<file path="src/rtl/g_inv.sv">
// Iterative inverse of the G mixing step: undoes the second half-step (H2)
// and then the first half-step (H1) on consecutive cycles, with valid/ready on both sides.
module g_inv (
  input  logic        clk,
  input  logic        rst_n,
  input  logic        in_valid,
  output logic        in_ready,
  input  logic [31:0] a_i,
  input  logic [31:0] b_i,
  input  logic [31:0] c_i,
  input  logic [31:0] d_i,
  input  logic [31:0] para0,
  input  logic [31:0] para1,
  output logic        out_valid,
  input  logic        out_ready,
  output logic [31:0] a_o,
  output logic [31:0] b_o,
  output logic [31:0] c_o,
  output logic [31:0] d_o,
  output logic        busy
);

  typedef enum logic [1:0] {
    IDLE = 2'd0,
    H2   = 2'd1,
    H1   = 2'd2,
    DONE = 2'd3
  } state_t;

  state_t      r_state;
  state_t      w_state_nxt;
  logic [31:0] r_a, r_b, r_c, r_d;
  logic [31:0] r_p0, r_p1;

  logic [31:0] w_h2_a, w_h2_b, w_h2_c, w_h2_d;
  logic [31:0] w_h1_a, w_h1_b, w_h1_c, w_h1_d;

  // Undo the second half-step; a1 uses the freshly recovered b1.
  always_comb begin
    w_h2_b = {r_b[24:0], r_b[31:25]} ^ r_c;
    w_h2_c = r_c - r_d;
    w_h2_d = {r_d[23:0], r_d[31:24]} ^ r_a;
    w_h2_a = r_a - w_h2_b - r_p1;
  end

  // Undo the first half-step; a uses the freshly recovered b.
  always_comb begin
    w_h1_b = {r_b[19:0], r_b[31:20]} ^ r_c;
    w_h1_c = r_c - r_d;
    w_h1_d = {r_d[15:0], r_d[31:16]} ^ r_a;
    w_h1_a = r_a - w_h1_b - r_p0;
  end

  always_comb begin
    // NOTE: default assigned first so no path leaves w_state_nxt unassigned (no latch).
    w_state_nxt = r_state;
    unique case (r_state)
      IDLE:    if (in_valid) w_state_nxt = H2;
      H2:      w_state_nxt = H1;
      H1:      w_state_nxt = DONE;
      DONE:    if (out_ready) w_state_nxt = IDLE;
      default: w_state_nxt = IDLE;
    endcase
  end

  always_ff @(posedge clk or negedge rst_n) begin
    // NOTE: non-blocking assignments so every register samples pre-edge values.
    if (!rst_n) r_state <= IDLE;
    else        r_state <= w_state_nxt;
  end

  always_ff @(posedge clk or negedge rst_n) begin
    if (!rst_n) begin
      r_a  <= '0;
      r_b  <= '0;
      r_c  <= '0;
      r_d  <= '0;
      r_p0 <= '0;
      r_p1 <= '0;
    end else begin
      unique case (r_state)
        IDLE: if (in_valid) begin
          r_a  <= a_i;
          r_b  <= b_i;
          r_c  <= c_i;
          r_d  <= d_i;
          r_p0 <= para0;
          r_p1 <= para1;
        end
        H2: begin
          r_a <= w_h2_a;
          r_b <= w_h2_b;
          r_c <= w_h2_c;
          r_d <= w_h2_d;
        end
        H1: begin
          r_a <= w_h1_a;
          r_b <= w_h1_b;
          r_c <= w_h1_c;
          r_d <= w_h1_d;
        end
        default: ;  // DONE holds the result stable under backpressure
      endcase
    end
  end

  assign in_ready  = (r_state == IDLE);
  assign out_valid = (r_state == DONE);
  assign busy      = (r_state != IDLE);
  assign a_o       = r_a;
  assign b_o       = r_b;
  assign c_o       = r_c;
  assign d_o       = r_d;

endmodule
</file>
<file path="config.mk">
export PLATFORM = asap7
export DESIGN_NAME = g_inv
export DESIGN_NICKNAME = d
export VERILOG_FILES = /design/src/rtl/g_inv.sv
export SDC_FILE = /design/constraint.sdc
export NUM_CORES = 1
export LEC_CHECK = 0
export BUFFER_PORTS_ARGS = -buffer_cell BUFx2_ASAP7_75t_R
export CELL_PAD_IN_SITES_DETAIL_PLACEMENT = 0
export CELL_PAD_IN_SITES_GLOBAL_PLACEMENT = 1
export CORE_MARGIN = 1.2
export CORE_UTILIZATION = 47
export CORNER = BC
export CTS_BUF_LIST = BUFx4_ASAP7_75t_R BUFx8_ASAP7_75t_R
export DETAILED_ROUTE_END_ITERATION = 8
export PLACE_DENSITY_LB_ADDON = 0.1
export SYNTH_ARGS = -nofsm -noshare
export SYNTH_HDL_FRONTEND = slang
export SYNTH_SLANG_ARGS = --single-unit
</file>
<file path="constraint.sdc">
# times in ps, capacitances in fF
create_clock -name clk -period 528 [get_ports clk]
set_input_delay 52.8 -clock clk [delete_from_list [all_inputs] [get_ports clk]]
set_output_delay 52.8 -clock clk [all_outputs]
set_load 0.5 [all_outputs]
</file>
==> results of run 1 <==
-- cell families after synthesis --
group,after synthesis
AO/OA/AOI/OAI,707
buffers and inverters,334
XOR/XNOR,271
adder cells (fa/ha/maj),131
other,1
flip-flops,194
AND/OR/NAND/NOR,504
-- through the flow --
step                setup slack (ps)  utilization  hold slack (ps)
floorplan                        131            -             35.9
global placement                99.1        0.523             38.4
detailed placement              91.9        0.523             38.4
CTS                             88.6        0.530             4.15
global route                    75.0        0.530             4.90
finish                          78.8        0.530             9.15
-- metal layers --
metal  share of wire  wire length [um]
M7                 0                 0
M6                 0                 0
M5             0.039               359
M4              0.12              1100
M3              0.47              4350
M2              0.37              3350
-- cell usage in the layout, fill, tap and decap left out, types with 65 or more instances in the layout --
cell type and count:
OA211x2 65, NAND2x1 116, DFFASRHQNx1 194, OA21x2 145, MAJx2 68, BUFx2 325, TIEHIx1 194, XOR2x2 73
AND2x2 73, NOR2x1 82, OAI21x1 105, INVx1 165, OR2x2 73, AO21x1 221, XNOR2x2 195
-- registers in the layout, summed over array words and instances (netlist names) --
register,count
a_o,32
b_o,32
c_o,32
d_o,32
r_p0,32
r_p1,32
r_state,2
-- cell type report --
cell class                      count  area share
Inverter                          180      0.0257
Tap cell                          180      0.0167
Sequential cell                   194       0.233
Timing Repair Buffer              349      0.0830
Multi-Input combinational cell   1613       0.601
Clock inverter                      4     0.00106
Tie cell                          194      0.0269
Clock buffer                       24      0.0126
-- path summary, 6_finish.rpt --
check	startpoint	to	slack, ps	depth (start not counted)
setup / recovery	c_o[2]	a_o[28]	79	12
hold / removal	rst_n	c_o[6]	9	1
setup reg to reg	c_o[2]	a_o[28]	79	12
hold reg to reg	a_o[23]	a_o[23]	39	1
max in group asynchronous	rst_n	r_p0[23]	384	2
min in group clk	para0[28]	r_p0[28]	11	2
==> results by group, run 1 <==
Outcome
  – Outcome: finished clean

Drt
  – DRT Pass-1 Iters: 6
  – Drt initial violations: 473
  – Via count: 22839
  – Residual DRC count: 0
  – Drt total wl: 9.16 mm
  – Via density per instance: 8.34
  – Remaining antenna violation count after routing: 0
  – Wire per inst: 3.35 um

STA
  – Final hold violation count: 0
  – Period utilization: 0.851
  – Worst Skew: 5.01 ps
  – RSZ-0062 raised after global routing: false
  – Worst rel slew slack: 0.324
  – Setup tns final: 0 ps
  – Worst-margin pin slew: 216 ps
  – Final Setup Violations: 0
  – Slew Viols, Final: 0
  – Post-layout minimum cycle time: 449 ps
  – Fmax: 2230 MHz

Worst setup path
  – Crit path max fanout: 7
  – CP Capture Type: flop
  – Most used cell, CP: OA21x2
  – Startpoint types: flop
  – CP peak stage delay: 91 ps
  – Crit path kind: flop to flop
  – CP Cell Sequence: XNOR2x2, FAx1, OA211x2, AO21x1, OA31x2, OA211x2, OA21x2, OA21x2, OA21x2, OA21x2, XNOR2x2, OA211x2
  – Delay-heaviest family, CP: compound AO/OA/AOI/OAI gates
  – Buf+Inv Stages, Crit Path: 0
  – Critical Path RT: 568 ps
  – Arr. time, crit path: 489 ps
  – Slowest CP cell: FAx1

Logic synthesis
  – Compound-cell area share of the yosys netlist: 0.278
  – Synth Area per Inst: 0.132 um2
  – Adder-Cell Fraction of Synth Area: 0.0771
  – Area contributors post-synth: DFFASRHQNx1, XNOR2x2, AO21x1
  – Simple-gate share of the synthesized area: 0.160
  – Ys flop type: DFFASRHQNx1
  – Synth Cell Area: 283 um2
  – Post-synth top cells: AO21x1, XNOR2x2, DFFASRHQNx1
  – Largest family of logic cells by synthesized area: compound AO/OA/AOI/OAI gates
  – Yosys reg bits: 194
  – Post-Synthesis Cells: 2142
  – Most common cell in the netlist: AO21x1
  – Synth cell types: 47
  – Xor/xnor share of the synthesized area: 0.154
  – Synth warn: 1
  – Share of the synthesized area in the top cell type: 0.260
  – Ys async rst share: 1.00
  – Post-synthesis sequential area ratio: 0.260
  – Dominant cell type by area after synthesis: DFFASRHQNx1

Global routing
  – Overflow left after global routing: 0
  – M2 Track Usage GR: 0.343
  – Pin count of the biggest net entering global routing: 87
  – Total track usage: 0.148
  – GR Layer Usage M3: 0.292
  – First-pass GRT wire length: 12.9 mm
  – M4 Usage GRT: 0.0486
  – Vias in the first global route: 20294
  – Most used routing layer: M2

Clock tree
  – Clk Latency, worst-skew pair: 54 ps
  – CTS max path bufs: 2
  – TritonCTS clock tree: built
  – Htree depth: 4
  – PostCTS Resize Cnt: 0
  – CTS Sinks: 194
  – Hold_buf cts: 0
  – Post-CTS Setup Repair Bufs: 0
  – Root Driver: BUFx8
  – TritonCTS buffer count: 17
  – CTS clk-pin slew, worst paths: 17 ps

Min path
  – HP Class: input pin to asynchronous set/reset pin

Placement
  – Gpl congestion: 0.622
  – Detailed Place HPWL: 7.28 mm
  – Placed insts: 2710
  – Placed cell areas: 311 um2
  – Port Buffers: 326

Finish
  – Register area: 73.5 um2
  – # fillers: 3304
  – Finished Layout Cells: 2738
  – Ant diodes: 0
  – Post-layout instance area: 315 um2
  – Synth-to-Final Area Change: 11.5%
  – Share of layout cells above drive strength 1: 0.439
  – Final #Nets: 2808
  – Multi-input gate area: 189 um2

Floorplanning
  – Die ar.: 725 um2
  – Initial cell density of the core: 0.476
  – I/O pin count: 327
  – Core footprint: 594 um2
  – Die height: 26.9 um
  – Die W: 26.9 um
  – Site Rows: 90

Run
  – Maxcap violations: 0
Power of run 1 is left out: the tool's default activity adds up to more than one toggle a clock period on the data nets, which glitch-free logic cannot reach.
==> run 2: changes to the inputs <==
ABC_AREA = 1   (was unset)
RECOVER_POWER = 100   (was unset)
TNS_END_PERCENT = 1   (was unset)
==> results by group, run 2 <==
STA
  – Setup tns final: 0 ps
  – Period utilization: 0.823
  – Post-layout minimum cycle time: 435 ps
  – Fmax: 2300 MHz
  – Worst Skew: 5.38 ps
  – Worst-margin pin slew: 454 ps
  – Final Setup Violations: 0
  – Worst rel slew slack: -0.420
  – Final hold violation count: 0
  – RSZ-0062 raised after global routing: false
  – Slew Viols, Final: 272

Clock tree
  – Post-CTS Setup Repair Bufs: 0
  – PostCTS Resize Cnt: 0
  – CTS Sinks: 194
  – TritonCTS clock tree: built
  – Hold_buf cts: 0
  – CTS clk-pin slew, worst paths: 19 ps
  – Root Driver: BUFx8
  – TritonCTS buffer count: 17
  – Clk Latency, worst-skew pair: 57 ps
  – Htree depth: 4
  – CTS max path bufs: 2

Logic synthesis
  – Ys async rst share: 1.00
  – Post-synthesis sequential area ratio: 0.256
  – Post-synth top cells: AO21x1, INVx1, NOR2x1
  – Dominant cell type by area after synthesis: DFFASRHQNx1
  – Synth cell types: 43
  – Synth warn: 1
  – Most common cell in the netlist: AO21x1
  – Synth Area per Inst: 0.125 um2
  – Post-Synthesis Cells: 2307
  – Synth Cell Area: 287 um2
  – Yosys reg bits: 194
  – Ys flop type: DFFASRHQNx1
  – Area contributors post-synth: DFFASRHQNx1, AO21x1, NOR2x1
  – Share of the synthesized area in the top cell type: 0.256

Drt
  – Residual DRC count: 0
  – Via density per instance: 8.18
  – Drt initial violations: 576
  – Wire per inst: 3.32 um
  – DRT Pass-1 Iters: 4
  – Drt total wl: 9.80 mm
  – Via count: 24133
  – Remaining antenna violation count after routing: 0

Finish
  – Commonest non-fill, non-tap cells in the layout: BUFx2, AO21x1, INVx1, NOR2x1
  – Synth-to-Final Area Change: 12.5%
  – Share of layout cells above drive strength 1: 0.324
  – Ant diodes: 0
  – Final #Nets: 3014
  – Commonest non-fill, non-tap cell in the layout: BUFx2

Placement
  – Gpl congestion: 0.652
  – Detailed Place HPWL: 7.99 mm
  – Port Buffers: 326

Worst setup path
  – CP Capture Type: flop
  – Crit path kind: flop to flop
  – Worst r2r src: r_state[1]
  – Startpoint types: flop
  – Critical Path RT: 569 ps
  – Crit path from: r_state[1]
  – Arr. time, crit path: 475 ps
  – Crit path max fanout: 123

Global routing
  – Overflow left after global routing: 0
  – Total track usage: 0.157
  – Pin count of the biggest net entering global routing: 124
  – First-pass GRT wire length: 13.7 mm
  – Vias in the first global route: 20590

Run
  – Maxcap violations: 3

Floorplanning
  – Die ar.: 736 um2
  – Die height: 27.1 um
  – I/O pin count: 327
  – Die W: 27.1 um
  – Core footprint: 606 um2
  – Site Rows: 91
  – Initial cell density of the core: 0.474

Min path
  – Hold Crit Start: para1[19]
  – HP Class: input pin to flop

Outcome
  – Outcome: complete, but fails checks
  – Failing checks: max-capacitance violations, max-slew violations
==> run 2: cell families after synthesis <==
| kind of cell | count (synthesis) | share of synthesized area |
|---|---|---|
| other | 1 | 0.000152 |
| adder cells (fa/ha/maj) | 74 | 0.0498 |
| XOR/XNOR | 222 | 0.125 |
| AND/OR/NAND/NOR | 562 | 0.176 |
| flip-flops | 194 | 0.256 |
| AO/OA/AOI/OAI | 827 | 0.313 |
| buffers and inverters | 427 | 0.0802 |
==> run 2: metal layers <==
metal	wire [um]	track usage	part of all wire	up-vias
M2	3770	0.393	0.38	13668
M4	1380	0.0568	0.14	240
M1	-	-	-	8154
M6	1	0	0.00010	0
M3	4400	0.293	0.45	2069
M5	251	0.0299	0.026	2
M7	0	0	0	-
==> run 2: path summary, 6_finish.rpt <==
kind	endpoint	slack (ps)	cells after the start
max in group asynchronous	r_p0[0]	336	3
hold reg to reg	a_o[10]	40	1
min in group asynchronous	c_o[15]	22	2
setup / recovery	b_o[29]	93	7
hold / removal	r_p1[19]	7	2
setup reg to reg	b_o[29]	93	7
==> run 2: layout make-up <==
cell class / count / area (um2)
Fill cell: 3543 / 283
Multi-Input combinational cell: 1685 / 191
Sequential cell: 194 / 73.5
Timing Repair Buffer: 345 / 25.6
Inverter: 318 / 14.1
Tie cell: 194 / 8.49
Tap cell: 182 / 5.31
Clock buffer: 18 / 3.08
Clock inverter: 14 / 2.54
==> run 2: metrics by stage <==
stage / hold slack, ps / setup WS [ps] / utilization / area [um2] / instances
after CTS: 2.19 / 156 / 0.535 / 324 / 2949
after floorplan: 35.9 / 186 / - / 296 / 2500
after global placement: 39.5 / 164 / 0.526 / 319 / 2917
after detailed placement: 39.6 / 160 / 0.526 / 319 / 2917
final: 6.91 / 93.4 / 0.533 / 323 / 2950
after global routing: 0.851 / 90.1 / 0.533 / 323 / 2950
==> run 2: critical path: stages, from the launching register on <==
cell         delay (ps)
DFFASRHQNx1          80
INVx1                19
NOR2x1                9
BUFx3                40
NOR2x1               18
BUFx2               134
OA21x2               40
OA22x2               21
Power of run 2 is left out for the same reason.
